`config.mk`:
```
export PLATFORM = asap7
export DESIGN_NAME = fetch_stage
export DESIGN_NICKNAME = d
export VERILOG_FILES = /design/src/rtl/fetch_stage.sv
export SDC_FILE = /design/constraint.sdc
export NUM_CORES = 1
export LEC_CHECK = 0
export BUFFER_PORTS_ARGS = -buffer_cell BUFx2_ASAP7_75t_R
export CAP_MARGIN = 20
export CORE_UTILIZATION = 56
export CORNER = TC
export CTS_CLUSTER_SIZE = 10
export DETAILED_ROUTE_END_ITERATION = 16
export GPL_TIMING_DRIVEN = 0
export PLACE_DENSITY_LB_ADDON = 0.3
export SKIP_CTS_REPAIR_TIMING = 1
export SLEW_MARGIN = 20
export SYNTH_ARGS = -nofsm -noshare
export SYNTH_HDL_FRONTEND = slang
export SYNTH_SLANG_ARGS = --single-unit
```
`constraint.sdc`:
```
# times in ps, capacitances in fF
create_clock -name clk -period 325 [get_ports clk]
set_input_delay 32.5 -clock clk [delete_from_list [all_inputs] [get_ports clk]]
set_output_delay 32.5 -clock clk [all_outputs]
set_load 5 [all_outputs]
```
`src/rtl/fetch_stage.sv`:
```
// fetch_stage
// -----------------------------------------------------------------------------
// Instruction-fetch stage of the 5-stage MIPS pipeline. Owns the PC, the
// instruction-memory request/response handshake, branch/jump redirects and
// the F/D pipeline register feeding decode. Tolerates variable-latency memory,
// buffers a returned word while the pipeline is stalled, and discards the
// wrong-path response that is still in flight when a redirect arrives.
//
// Ports:
//   clk, reset_n           clock; synchronous active-low reset
//   pc_enab                hazard unit: PC may advance / redirect accepted
//   enab_FD, flush_FD      hazard unit: F/D load enable, bubble insertion
//   pc_src_D, pc_branch_D  decode: branch taken and its target
//   jump_D, pc_jump_D      decode: jump and its target (wins over branch)
//   imem_req, imem_addr    fetch request and address (address == pc_F)
//   imem_ready, imem_rdata memory response strobe and instruction word
//   instr_D, pc_plus4_D    F/D register contents
//   valid_D                F/D holds a real instruction (0 = bubble)
//   imem_stall             fetch is waiting on memory (informational)
// -----------------------------------------------------------------------------
module fetch_stage #(
  parameter logic [31:0] RESET_PC = 32'h0000_0000
) (
  input  logic        clk,
  input  logic        reset_n,
  input  logic        pc_enab,
  input  logic        enab_FD,
  input  logic        flush_FD,
  input  logic        pc_src_D,
  input  logic [31:0] pc_branch_D,
  input  logic        jump_D,
  input  logic [31:0] pc_jump_D,
  output logic        imem_req,
  output logic [31:0] imem_addr,
  input  logic        imem_ready,
  input  logic [31:0] imem_rdata,
  output logic [31:0] instr_D,
  output logic [31:0] pc_plus4_D,
  output logic        valid_D,
  output logic        imem_stall
);

  localparam logic [1:0] ST_REQ   = 2'd0;
  localparam logic [1:0] ST_HOLD  = 2'd1;
  localparam logic [1:0] ST_DRAIN = 2'd2;

  logic [1:0]  state;
  logic [31:0] pc_F;
  logic [31:0] redirect_pc;
  logic [31:0] hold_buf;

  logic        redirect;
  logic [31:0] target;
  logic [31:0] pc_plus4_F;
  logic [31:0] pc_next_seq;
  logic        fetch_ready;
  logic [31:0] fetch_word;

  assign redirect    = pc_enab & (jump_D | pc_src_D);
  assign target      = jump_D ? pc_jump_D : pc_branch_D;
  assign pc_plus4_F  = pc_F + 32'd4;
  assign pc_next_seq = redirect ? target : pc_plus4_F;

  // A word is available either straight off the bus or from the hold buffer;
  // a DRAIN response is wrong-path and never counts.
  assign fetch_ready = ((state == ST_REQ) & imem_ready) | (state == ST_HOLD);
  assign fetch_word  = (state == ST_HOLD) ? hold_buf : imem_rdata;

  assign imem_addr = pc_F;

  always_comb begin
    imem_req   = 1'b0;
    imem_stall = 1'b0;
    if (reset_n) begin
      case (state)
        ST_REQ: begin
          imem_req   = 1'b1;
          imem_stall = ~imem_ready;
        end
        ST_DRAIN: begin
          imem_req   = 1'b1;
          imem_stall = 1'b1;
        end
        default: begin
          imem_req   = 1'b0;
          imem_stall = 1'b0;
        end
      endcase
    end
  end

  // Fetch control: PC, request state, redirect target, hold buffer
  always_ff @(posedge clk) begin
    if (!reset_n) begin
      state       <= ST_REQ;
      pc_F        <= RESET_PC;
      redirect_pc <= 32'd0;
      hold_buf    <= 32'd0;
    end else begin
      case (state)
        ST_REQ: begin
          if (imem_ready) begin
            if (pc_enab) begin
              pc_F <= pc_next_seq;
            end else begin
              hold_buf <= imem_rdata;
              state    <= ST_HOLD;
            end
          end else if (redirect) begin
            // Request must stay stable until answered, so remember the target
            // and throw away the response when it comes.
            redirect_pc <= target;
            state       <= ST_DRAIN;
          end
        end
        ST_HOLD: begin
          if (pc_enab) begin
            pc_F  <= pc_next_seq;
            state <= ST_REQ;
          end
        end
        ST_DRAIN: begin
          if (imem_ready) begin
            pc_F  <= redirect ? target : redirect_pc;
            state <= ST_REQ;
          end else if (redirect) begin
            redirect_pc <= target;
          end
        end
        default: state <= ST_REQ;
      endcase
    end
  end

  // F/D pipeline register boundary
  always_ff @(posedge clk) begin
    if (!reset_n) begin
      instr_D    <= 32'd0;
      pc_plus4_D <= 32'd0;
      valid_D    <= 1'b0;
    end else if (enab_FD) begin
      if (flush_FD || !fetch_ready) begin
        instr_D    <= 32'd0;
        pc_plus4_D <= 32'd0;
        valid_D    <= 1'b0;
      end else begin
        instr_D    <= fetch_word;
        pc_plus4_D <= pc_plus4_F;
        valid_D    <= 1'b1;
      end
    end
  end

endmodule

```
==> impl_summary.log, run 1 <==
[metrics] clock latency reported for the late side of the worst-skew pair: 91 ps
[metrics] maximum fanout encountered on the critical timing path: 5
[metrics] largest stage delay on the critical path: 69 ps
[metrics] Gate Count Post-Synth: 1018
[metrics] First-pass DRT Iterations: 5
[metrics] path depth of the worst reg2reg path: 6
[metrics] period utilization: 101.1%
[metrics] per-cell routed wire length: 2.258 µm
[metrics] deepest level of the CTS H-tree: 4
[metrics] DRC viols: 0
[metrics] sequential fraction of the synthesis area: 37.19%
[metrics] total global routing overflow: 0
[metrics] xor and xnor area share after synthesis: 1.529%
[metrics] Rows: 55
[metrics] count of cell instances traversed by the critical path: 6
[metrics] sequential power share: 41.7%
[metrics] fin. max-slew vios: 0
[metrics] post-synthesis adder-cell area fraction: 0%
[metrics] routed vias: 10790
[metrics] first-pass GRT wire length: 4881 µm
[metrics] drt total wl: 3296 µm
[metrics] chip height: 17.11 µm
[metrics] post-synthesis cell area: 127.8 µm²
[metrics] total clock buffers created by CTS: 17
[metrics] count of clock tree sinks: 163
[metrics] internal power component: 1.133 mW
[metrics] clock root buffer: BUFx4_ASAP7_75t_R
[metrics] violated checks: setup timing
[metrics] R2R Setup Slk: -4 ps
[metrics] largest family of logic cells by synthesized area: compound AO/OA/AOI/OAI gates
[metrics] P&R area growth vs syn: 25.54%
[metrics] combinational power share: 18.8%
[metrics] final worst clock skew: 9.924 ps
[metrics] DRC violation total after the first TritonRoute iteration: 246
[metrics] power per unit of standard cell area: 9832 mW/mm²
[metrics] average instance area after synthesis: 0.1255 µm²
[metrics] post-layout net count: 1441
[metrics] Finish-stage setup viols: 3
[metrics] starting density of the core: 57.13%
[metrics] buffers and inverters on the worst path: 1
[metrics] routed via count divided by cell count: 7.391
[metrics] Crit path top cell by count: OR4x1_ASAP7_75t_R
[metrics] io pins: 203
[metrics] dpl hpwl: 2465 µm
[metrics] switching portion of total power: 28.20%
[metrics] Rel. slew slack: 75.47%
[metrics] type of the worst setup path: flip-flop to flip-flop
[metrics] CTS clk-pin slew, worst paths: 19 ps
[metrics] synthesized netlist net count: 1122
[metrics] slowest stage cell on the critical path: OR5x1_ASAP7_75t_R
[metrics] standby leakage power: 150.9 nW
[metrics] via count of the first global-routing pass: 9307
[metrics] setup_tns: -7.124 ps
[metrics] maximum number of pins on one net before global-route repair: 17
[metrics] WP data arrival: 400 ps
[metrics] Warnings, synthesis: 1
[metrics] post-synthesis compound-gate area fraction: 28.27%
[metrics] Horiz. Die Dim: 17.11 µm
[metrics] end-of-flow core utilization: 71.72%
[metrics] Setup crit start kind: flip-flop
[metrics] Top Family by Delay on Critical Path: simple AND/OR/NAND/NOR gates
[metrics] series of cell instances along the critical path: OR5x1 > OR4x1 > BUFx6f > OR4x1 > AOI211x1 > OA21x2
[metrics] required time worst endpoint: 396 ps
[metrics] Switching Power: 0.4449 mW
[metrics] proportion of layout cells with a drive suffix above 1: 52.67%
[metrics] Max-Cap Viols: 0
[metrics] aggregate global-route resource usage: 12.93%
[metrics] final number of hold-violating endpoints: 0
[metrics] hold slack final: 0.2983 ps
[metrics] achievable frequency: 3043 MHz
[metrics] Design Power: 1.578 mW
[metrics] overall die area: 292.6 µm²
[metrics] final weighted congestion in routability-driven placement: 0.5957
[metrics] Cell variety after synth: 38
[metrics] final worst slack: -3.592 ps
[metrics] crit path time final: 328.6 ps
[metrics] number of cells traversed by the worst hold path: 5
[metrics] run status: complete, but fails checks
[metrics] part of the total power dissipated in the clock network: 39.5%
[metrics] basic-gate share of the synthesized area counting and, or, nand and nor cells: 23.65%
[metrics] unrepaired setup endpoints after global routing: yes
[metrics] worst ir drop on vdd: 0.005157 V
[metrics] Slew @ Worst Pin: 78.49 ps
[metrics] antenna diode instance count: 0
[metrics] core area: 223.7 µm²
[metrics] category of the worst setup path capture point: flip-flop
[metrics] buffers from clock root to sink, at most: 2
[metrics] TritonCTS clock tree: done
[metrics] total of flip-flops plus latches after synthesis: 163
[metrics] Routed Antenna Nets: 0
[metrics] class of the tightest hold or removal check: input port to flip-flop
[metrics] Port Buf Inserts: 199
[metrics] Post-Place Worst Slack: -4.215 ps
## state kept, by name (all words and copies together), names as in the netlist
signal       cells
redirect_pc     32
imem_addr       32
valid_D          1
instr_D         32
hold_buf        32
pc_plus4_D      32
state            2
## final cells by class
type	count	area, µm²
clock buffer	21	5.118
fill	1158	63.28
timing repair buffer	301	22.18
buffer	89	6.678
multi-input combinational	645	68.44
clock inverter	11	2.012
inverter	120	5.263
tap	110	3.208
sequential	163	47.56
## kinds of logic after synthesis
logic type | after synthesis
AO/OA/AOI/OAI | 304
XOR/XNOR | 12
buffers and inverters | 210
flip-flops | 163
AND/OR/NAND/NOR | 329
## cell usage after synthesis
cell                    n  share of area [%]
DFFHQNx1_ASAP7_75t_R  163                 37
INVx1_ASAP7_75t_R     120                4.1
OA211x2_ASAP7_75t_R    95                8.7
BUFx2_ASAP7_75t_R      87                5.0
NAND2x1_ASAP7_75t_R    85                5.8
AND2x2_ASAP7_75t_R     84                5.7
OA21x2_ASAP7_75t_R     62                5.0
NOR2x1_ASAP7_75t_R     43                2.9
AO21x1_ASAP7_75t_R     42                2.9
OR3x1_ASAP7_75t_R      32                2.2
OR2x2_ASAP7_75t_R      22                1.5
AND3x1_ASAP7_75t_R     17                1.2
AOI21x1_ASAP7_75t_R    17                1.6
AOI211x1_ASAP7_75t_R   16                2.2
AO32x1_ASAP7_75t_R     14                1.3
OAI22x1_ASAP7_75t_R    14                1.6
OR4x1_ASAP7_75t_R      14                1.1
AND4x1_ASAP7_75t_R     12               0.96
AO221x1_ASAP7_75t_R     9                1.0
AO22x1_ASAP7_75t_R      9               0.92
XNOR2x2_ASAP7_75t_R     9                1.1
OAI21x1_ASAP7_75t_R     8               0.73
NOR3x1_ASAP7_75t_R      7               0.88
OR5x1_ASAP7_75t_R       7               0.64
OA22x2_ASAP7_75t_R      6               0.68
AOI221x1_ASAP7_75t_R    5               0.80
AND5x1_ASAP7_75t_R      3               0.27
AO222x2_ASAP7_75t_R     2               0.27
AOI22x1_ASAP7_75t_R     2               0.23
BUFx6f_ASAP7_75t_R      2               0.23
NAND3x1_ASAP7_75t_R     2               0.25
XNOR2x1_ASAP7_75t_R     2               0.27
AND3x4_ASAP7_75t_R      1               0.16
AO31x2_ASAP7_75t_R      1               0.18
BUFx3_ASAP7_75t_R       1              0.068
OA222x2_ASAP7_75t_R     1               0.14
OA31x2_ASAP7_75t_R      1               0.17
XOR2x2_ASAP7_75t_R      1               0.13
## layer usage
layer	track usage, %	routed length, µm	vias up
M1	-	-	4143
M2	29.37	1173	5626
M3	25.54	1586	897
M4	4.898	443	123
M5	3.364	92	2
M6	0	0	0
M7	0	0	-
## worst min-delay path, delay by kind of cell
family | cells | cell delay [ps]
buf+inv | 1 | 14
simple gates | 2 | 38
compound gates | 2 | 19
## power groups by stage
stage          clock, mW  combinational [mW]  sequential (mW)
2_1_floorplan          0               0.203            0.677
3_3_place_gp           0               0.269            0.679
6_report           0.623               0.297            0.658
5_1_grt            0.641               0.308            0.659
4_1_cts            0.621               0.272            0.660
3_5_place_dp           0               0.270            0.680
## per-stage QoR
stage,cell area (µm²),cells
global placement,145.5,1327
floorplan,127.8,1018
global route,160.5,1460
detailed placement,145.5,1327
finish,160.5,1460
CTS,152.7,1359
## worst paths after layout
| path | start | end |
|---|---|---|
| setup reg to reg | imem_addr[5] | pc_plus4_D[22] |
| hold reg to reg | redirect_pc[7] | redirect_pc[7] |
| hold / removal | pc_jump_D[23] | redirect_pc[23] |
| setup / recovery | imem_addr[5] | pc_plus4_D[22] |
## layout by cell type (no fill, tap or decap), drive strengths merged, types with 2 or more instances in the layout
cell	count
BUF	411
AOI211	16
OAI22	14
AND4	12
AND3	18
AND2	84
AO221	9
OA21	62
XNOR2	11
INV	127
OA22	6
AOI22	2
NAND3	2
DFFHQN	163
NAND2	85
OR4	14
NOR2	43
OA211	95
AO22	9
AO222	2
OR3	32
NOR3	7
OAI21	8
OR2	22
CKINVDC	4
OR5	7
AND5	3
AOI21	17
AOI221	5
AO32	14
AO21	42
(Power assumes the default switching activity.)
==> run 2: changes to the inputs <==
--- a/config.mk
+++ b/config.mk
@@ -5,9 +5,10 @@
 export SDC_FILE = /design/constraint.sdc
 export NUM_CORES = 1
 export LEC_CHECK = 0
+export ABC_AREA = 1
 export BUFFER_PORTS_ARGS = -buffer_cell BUFx2_ASAP7_75t_R
 export CAP_MARGIN = 20
-export CORE_UTILIZATION = 56
+export CORE_UTILIZATION = 57
 export CORNER = TC
 export CTS_CLUSTER_SIZE = 10
 export DETAILED_ROUTE_END_ITERATION = 16
==> run 2 against run 1 <==
Compared with the run above:
- the flow now finishes without violations
- sequential power rose by 2%
- combinational power rose by 14%
- worst hold slack improved by 0.093 ps
- clock skew fell by 1.7 ps
- via count fell by 0.43%
- global-route usage fell by 0.88 points
- critical path type unchanged
==> impl_summary.log, run 2 <==
[metrics] run status: complete, no violations
[metrics] slowest stage cell on the critical path: DFFHQNx1_ASAP7_75t_R
[metrics] maximum fanout encountered on the critical timing path: 6 (+1)
[metrics] sequential power share: 40.1% (-1.6 points)
[metrics] total length of routed M4 wires: 312 µm (-30%)
[metrics] most used standard cell by instance count after synthesis: DFFHQNx1_ASAP7_75t_R
[metrics] cell accounting for the most synthesized area: DFFHQNx1_ASAP7_75t_R
[metrics] antenna diode instance count: 0 (unchanged)
[metrics] Hold Path Sink: redirect_pc[1]
[metrics] achievable frequency: 3414 MHz (+12%)
[metrics] Setup crit start kind: flip-flop
[metrics] required time worst endpoint: 398 ps (about the same)
[metrics] period utilization: 90.13% (-11 points)
[metrics] primary flip-flop cell chosen by synthesis mapping: DFFHQNx1_ASAP7_75t_R
[metrics] Slew @ Worst Pin: 94.15 ps (+15.65 ps)
[metrics] path depth of the worst reg2reg path: 8 (+2)
[metrics] routed vias: 10750 (-0.43%)
[metrics] DRC violation total after the first TritonRoute iteration: 233 (-5.3%)
[metrics] per-cell routed wire length: 1.974 µm (-13%)
[metrics] P&R area growth vs syn: 25.75%
[metrics] amount of wire on M3 after detailed routing: 1479 µm (-6.7%)
[metrics] power per unit of standard cell area: 9908 mW/mm² (+0.77%)
[metrics] Finish-stage setup viols: 0 (-3)
[metrics] worst ir drop on vdd: 0.004613 V (-11%)
[metrics] average instance area after synthesis: 0.1216 µm² (-3.1%)
[metrics] deepest level of the CTS H-tree: 4 (unchanged)
[metrics] routed via count divided by cell count: 6.809 (-7.9%)
[metrics] part of the total power dissipated in the clock network: 39.8% (+0.3 points)
[metrics] internal power component: 1.189 mW (+5.0%)
[metrics] Gate Count Post-Synth: 1110 (+9.0%)
[metrics] Routed Antenna Nets: 0 (unchanged)
[metrics] worst reg2reg endpoint: imem_addr[21]
[metrics] category of the worst setup path capture point: flip-flop
[metrics] routed length on M2: 1205 µm (+2.7%)
[metrics] core area: 231.9 µm² (+3.6%)
[metrics] chip height: 17.39 µm (+1.7%)
[metrics] Horiz. Die Dim: 17.39 µm (+1.7%)
[metrics] buffers from clock root to sink, at most: 2 (unchanged)
[metrics] sequential fraction of the synthesis area: 35.21% (-2.0 points)
[metrics] overall die area: 302.4 µm² (+3.3%)
[metrics] Port Buf Inserts: 201 (+1.0%)
[metrics] via count of the first global-routing pass: 9480 (+1.9%)
[metrics] clock root buffer: BUFx4_ASAP7_75t_R
[metrics] Top Family by Delay on Critical Path: simple AND/OR/NAND/NOR gates
[metrics] aggregate global-route resource usage: 12.05% (-0.88 points)
[metrics] final number of hold-violating endpoints: 0 (unchanged)
[metrics] First-pass DRT Iterations: 4 (-1)
[metrics] async set-reset flop share out of synthesis: 0% (unchanged)
[metrics] total global routing overflow: 0 (unchanged)
[metrics] clock latency reported for the late side of the worst-skew pair: 89 ps (-2 ps)
[metrics] most used cells in the layout excluding fill and tap cells: 376 x BUFx2_ASAP7_75t_R, 163 x DFFHQNx1_ASAP7_75t_R, 128 x AO21x1_ASAP7_75t_R
[metrics] switching portion of total power: 29.31% (+1.1 points)
[metrics] WP data arrival: 365 ps (-34 ps)
[metrics] total of flip-flops plus latches after synthesis: 163 (unchanged)
[metrics] Design Power: 1.682 mW (+6.6%)
[metrics] first element of the critical path: imem_addr[2]
[metrics] combinational power share: 20.1% (+1.3 points)
[metrics] maximum number of pins on one net before global-route repair: 18 (+1)
[metrics] io pins: 203 (unchanged)
[metrics] reg-to-reg critical path startpoint: imem_addr[2]
[metrics] class of the tightest hold or removal check: input port to flip-flop
[metrics] number of cells traversed by the worst hold path: 5 (unchanged)
[metrics] first-pass GRT wire length: 4702 µm (-3.7%)
[metrics] Crit path top cell by count: NAND2x2_ASAP7_75t_R
[metrics] count of clock tree sinks: 163 (unchanged)
[metrics] Warnings, synthesis: 1 (unchanged)
[metrics] TritonCTS clock tree: done
[metrics] drt total wl: 3115 µm (-5.5%)
[metrics] Rel. slew slack: 70.58% (-4.9 points)
[metrics] dpl hpwl: 2394 µm (-2.9%)
[metrics] end-of-flow core utilization: 73.21% (+1.5 points)
[metrics] hold slack final: 0.3910 ps (+0.09277 ps)
[metrics] proportion of layout cells with a drive suffix above 1: 42.97% (-9.7 points)
[metrics] unrepaired setup endpoints after global routing: no
[metrics] final weighted congestion in routability-driven placement: 0.5743 (-3.6%)
[metrics] most common cell after layout, fill and taps aside: BUFx2_ASAP7_75t_R
[metrics] DRC viols: 0 (unchanged)
[metrics] post-layout net count: 1557 (+8.0%)
[metrics] synthesized netlist net count: 1214 (+8.2%)
[metrics] Max-Cap Viols: 0 (unchanged)
[metrics] count of cell instances traversed by the critical path: 8 (+2)
[metrics] total clock buffers created by CTS: 17 (unchanged)
[metrics] setup_tns: 0 ps (+7.124 ps)
[metrics] leading post-synthesis cells by cell area: DFFHQNx1_ASAP7_75t_R 35%, AOI21x1_ASAP7_75t_R 8.9%, AO21x1_ASAP7_75t_R 8.3%, NOR2x1_ASAP7_75t_R 7.5%, NAND2x1_ASAP7_75t_R 7.4%
[metrics] starting density of the core: 58.22% (+1.1 points)
[metrics] Synth top cells by count: 163 x DFFHQNx1_ASAP7_75t_R, 128 x AO21x1_ASAP7_75t_R, 118 x INVx1_ASAP7_75t_R
[metrics] type of the worst setup path: flip-flop to flip-flop
[metrics] CTS clk-pin slew, worst paths: 19 ps (about the same)
[metrics] post-synthesis cell area: 135.0 µm² (+5.6%)
[metrics] fin. max-slew vios: 0 (unchanged)
[metrics] crit path time final: 292.9 ps (-35.67 ps)
[metrics] series of cell instances along the critical path: NOR2x2 > NAND2x2 > NOR2x2 > NAND2x2 > INVx6 > NAND2x2 > NAND3x1 > AOI21x1
[metrics] largest stage delay on the critical path: 75 ps (+6 ps)
[metrics] Switching Power: 0.4930 mW (+11%)
[metrics] Rows: 56 (+1.8%)
[metrics] Cell variety after synth: 28 (-26%)
[metrics] R2R Setup Slk: 32 ps (+36 ps)
[metrics] Hold Path Origin: pc_jump_D[1]
[metrics] buffers and inverters on the worst path: 1 (unchanged)
[metrics] final worst clock skew: 8.211 ps (-1.713 ps)
[metrics] standby leakage power: 150.1 nW (-0.52%)
[metrics] fraction of post-synthesis cell area in the top cell type by area: 35.21% (-2.0 points)
-- run 2: cells by family (layout without fill, tap and decap cells) --
group | after synthesis | after routing | synth area share (%)
and+or+nand+nor | 393 | 393 | 27.94
AOI/OAI and AO/OA | 349 | 349 | 27.37
buffers and inverters | 193 | 549 | 8.067
DFF | 163 | 163 | 35.21
xor gates and xnor gates | 12 | 12 | 1.425
-- run 2: worst max-delay path by stage --
stage / to / slack, ps
after global routing: pc_plus4_D[25] / 20
after floorplan: pc_plus4_D[25] / 58
after detailed placement: imem_addr[21] / 34
final: imem_addr[21] / 32
after CTS: imem_addr[21] / 36
after global placement: imem_addr[21] / 36
-- run 2: worst min-delay path: stages --
cell,delay [ps]
BUFx2_ASAP7_75t_R,14
AND2x2_ASAP7_75t_R,18
AOI21x1_ASAP7_75t_R,10
AO21x1_ASAP7_75t_R,19
AOI21x1_ASAP7_75t_R,8
-- run 2: power groups by stage --
stage / registers, mW / logic (mW) / clock network [mW]
final: 0.674 / 0.339 / 0.669
after floorplan: 0.691 / 0.239 / 0
after global routing: 0.675 / 0.353 / 0.688
after CTS: 0.674 / 0.310 / 0.672
after global placement: 0.695 / 0.307 / 0
after detailed placement: 0.695 / 0.309 / 0
-- run 2: per-stage QoR --
stage / setup slack [ps] / cell area, µm² / std cells
2_1_floorplan: 58.43 / 135.0 / 1110
3_3_place_gp: 36.32 / 152.9 / 1423
3_5_place_dp: 34.10 / 152.9 / 1423
4_1_cts: 35.89 / 160.8 / 1455
5_1_grt: 20.27 / 169.8 / 1578
6_report: 32.08 / 169.8 / 1578
-- run 2: cell type report --
type,instances,area [µm²]
multi-input combinational,754,76.59
fill,1227,62.11
sequential,163,47.53
tap,112,3.266
clock buffer,23,5.628
timing repair buffer,324,23.62
buffer,70,5.380
clock inverter,9,2.245
inverter,123,5.511
-- run 2: routing by layer --
layer  track usage, %  part of all wire (%)
M4              3.684                    10
M5              3.463                   3.8
M2              28.60                    39
M6                  0                     0
M3              23.20                    47
M7                  0                     0
==> run 3: changes to the inputs <==
--- a/config.mk
+++ b/config.mk
@@ -12,9 +12,9 @@
 export CORNER = TC
 export CTS_CLUSTER_SIZE = 10
 export DETAILED_ROUTE_END_ITERATION = 16
-export GPL_TIMING_DRIVEN = 0
 export PLACE_DENSITY_LB_ADDON = 0.3
 export SKIP_CTS_REPAIR_TIMING = 1
+export SKIP_LAST_GASP = 1
 export SLEW_MARGIN = 20
 export SYNTH_ARGS = -nofsm -noshare
 export SYNTH_HDL_FRONTEND = slang
==> run 3 against run 2 <==
Compared with the run above:
- global-route usage shrank 0.76 points
- count of clock-buffer cells in the layout shrank 3
- total power shrank 5.4%
- sequential share of layout area grew 0.82 points
- sequential cell count is the same
- largest power group unchanged
- clock skew grew 0.30 ps
- setup slack gained 3.2 ps
- critical path depth shrank 1
- wire length shrank 6.2%
==> impl_summary.log, run 3 (synthesized netlist as in run 2, its figures left out) <==
[metrics] run status: complete, no violations
[metrics] hold slack final: 0.6094 ps (+0.2184 ps)
[metrics] Routed Antenna Nets: 0 (unchanged)
[metrics] Rel. slew slack: 54.81% (-16 points)
[metrics] TritonCTS clock tree: done
[metrics] core area: 231.9 µm² (unchanged)
[metrics] DRC viols: 0 (unchanged)
[metrics] fin. max-slew vios: 0 (unchanged)
[metrics] final weighted congestion in routability-driven placement: 0.5662 (-1.4%)
[metrics] setup_tns: 0 ps (unchanged)
[metrics] category of the worst setup path capture point: flip-flop
[metrics] final std cell area, no fill: 164.9 µm² (-2.9%)
[metrics] standby leakage power: 145.3 nW (-3.2%)
[metrics] Max-Cap Viols: 0 (unchanged)
[metrics] Post-Place Worst Slack: 39.91 ps (+5.815 ps)
[metrics] count of clock tree sinks: 163 (unchanged)
[metrics] Hold Path Sink: redirect_pc[5]
[metrics] post-layout instance count excluding filler cells: 1520 (-3.7%)
[metrics] clock latency reported for the late side of the worst-skew pair: 88 ps (about the same)
[metrics] overall die area: 302.4 µm² (unchanged)
[metrics] achievable frequency: 3452 MHz (+1.1%)
[metrics] type of the worst setup path: flip-flop to flip-flop
[metrics] final worst clock skew: 8.509 ps (+0.2979 ps)
[metrics] maximum fanout encountered on the critical timing path: 30 (+24)
[metrics] drt total wl: 2922 µm (-6.2%)
[metrics] maximum number of pins on one net before global-route repair: 88 (+70)
[metrics] Horiz. Die Dim: 17.39 µm (unchanged)
[metrics] total clock buffers created by CTS: 17 (unchanged)
[metrics] io pins: 203 (unchanged)
[metrics] end-of-flow core utilization: 71.13% (-2.1 points)
[metrics] chip height: 17.39 µm (unchanged)
[metrics] class of the tightest hold or removal check: input port to flip-flop
[metrics] period utilization: 89.13% (-1.0 points)
[metrics] DRC violation total after the first TritonRoute iteration: 258 (+11%)
[metrics] required time worst endpoint: 395 ps (-3 ps)
[metrics] Cell Area, Placed: 150.5 µm² (-1.6%)
[metrics] final worst slack: 35.32 ps (+3.239 ps)
[metrics] power per unit of standard cell area: 9646 mW/mm² (-2.6%)
[metrics] buffers from clock root to sink, at most: 2 (unchanged)
[metrics] Slew @ Worst Pin: 144.6 ps (+50.45 ps)
[metrics] per-cell routed wire length: 1.922 µm (-2.6%)
[metrics] First-pass DRT Iterations: 4 (unchanged)
[metrics] reg-to-reg critical path startpoint: state[0]
[metrics] CTS clk-pin slew, worst paths: 18 ps (about the same)
[metrics] clock root buffer: BUFx4_ASAP7_75t_R
[metrics] crit path time final: 289.7 ps (-3.239 ps)
[metrics] unrepaired setup endpoints after global routing: no
[metrics] most used cells in the layout excluding fill and tap cells: 310 x BUFx2_ASAP7_75t_R, 163 x DFFHQNx1_ASAP7_75t_R, 128 x AO21x1_ASAP7_75t_R
[metrics] dpl hpwl: 2142 µm (-11%)
[metrics] routed via count divided by cell count: 6.800 (-0.14%)
[metrics] starting density of the core: 58.22% (unchanged)
[metrics] post-layout net count: 1500 (-3.7%)
[metrics] path depth of the worst reg2reg path: 7 (-1)
[metrics] final number of hold-violating endpoints: 0 (unchanged)
[metrics] number of cells traversed by the worst hold path: 5 (unchanged)
[metrics] worst reg2reg endpoint: imem_addr[19]
[metrics] Design Power: 1.591 mW (-5.4%)
[metrics] first-pass GRT wire length: 4472 µm (-4.9%)
[metrics] Hold Path Origin: pc_jump_D[5]
[metrics] worst ir drop on vdd: 0.004674 V (+1.3%)
[metrics] Setup crit start kind: flip-flop
[metrics] R2R Setup Slk: 35 ps (+3 ps)
[metrics] antenna diode instance count: 0 (unchanged)
[metrics] aggregate global-route resource usage: 11.29% (-0.76 points)
[metrics] proportion of layout cells with a drive suffix above 1: 40.70% (-2.3 points)
[metrics] via count of the first global-routing pass: 8937 (-5.7%)
[metrics] total global routing overflow: 0 (unchanged)
[metrics] deepest level of the CTS H-tree: 4 (unchanged)
[metrics] Finish-stage setup viols: 0 (unchanged)
[metrics] routed vias: 10340 (-3.8%)
[metrics] WP data arrival: 359 ps (-6 ps)
[metrics] most common cell after layout, fill and taps aside: BUFx2_ASAP7_75t_R
[metrics] Rows: 56 (unchanged)
[metrics] Port Buf Inserts: 202 (+0.50%)
[metrics] placed insts: 1381 (-3.0%)
[metrics] P&R area growth vs syn: 22.16%
run 3: cell count changes in the layout (fill, tap and decap cells not counted), sizes merged:
cell     previous run  this run
BUF               417       357
CKINVDC             5         3
INV               127       131
run 3: worst max-delay path by stage:
stage,start,endpoint,slack [ps],cells past startpoint
2_1_floorplan,imem_addr[2],pc_plus4_D[25],58,8
3_3_place_gp,state[0],imem_addr[21],44,7
3_5_place_dp,state[0],imem_addr[20],40,7
4_1_cts,state[0],imem_addr[19],37,7
5_1_grt,state[0],imem_addr[19],24,7
6_report,state[0],imem_addr[19],35,7
run 3: per-layer routing:
metal  track usage [%]  vias to the layer above  wire length [µm]
M1                   -                     4190                 -
M2               28.30                     5364              1168
M3               20.72                      653              1355
M4               3.594                      129               306
M5               2.805                        0                91
M6                   0                        0                 0
M7                   0                        -                 0
run 3: final cells by class:
type	instances	area, µm²
Clock buffer	20	4.680
Tap cell	112	3.266
Timing Repair Buffer	337	25.49
Multi-Input combinational cell	754	76.59
Inverter	123	5.526
Sequential cell	163	47.53
Fill cell	1181	66.95
Clock inverter	11	1.852
run 3: power breakdown:
group	internal, mW	total (mW)	switching [mW]
Combinational	0.147	0.326	0.178
Sequential	0.640	0.675	0.0354
Clock	0.330	0.590	0.260
Total	1.12	1.59	0.474
run 3: critical path, cell delays in order, from the launching register on:
cell and delay (ps):
DFFHQNx1_ASAP7_75t_R 73, INVx1_ASAP7_75t_R 22, NOR2x1_ASAP7_75t_R 16, OA21x2_ASAP7_75t_R 47, INVx1_ASAP7_75t_R 15, BUFx3_ASAP7_75t_R 43, AO21x1_ASAP7_75t_R 37, AOI21x1_ASAP7_75t_R 14
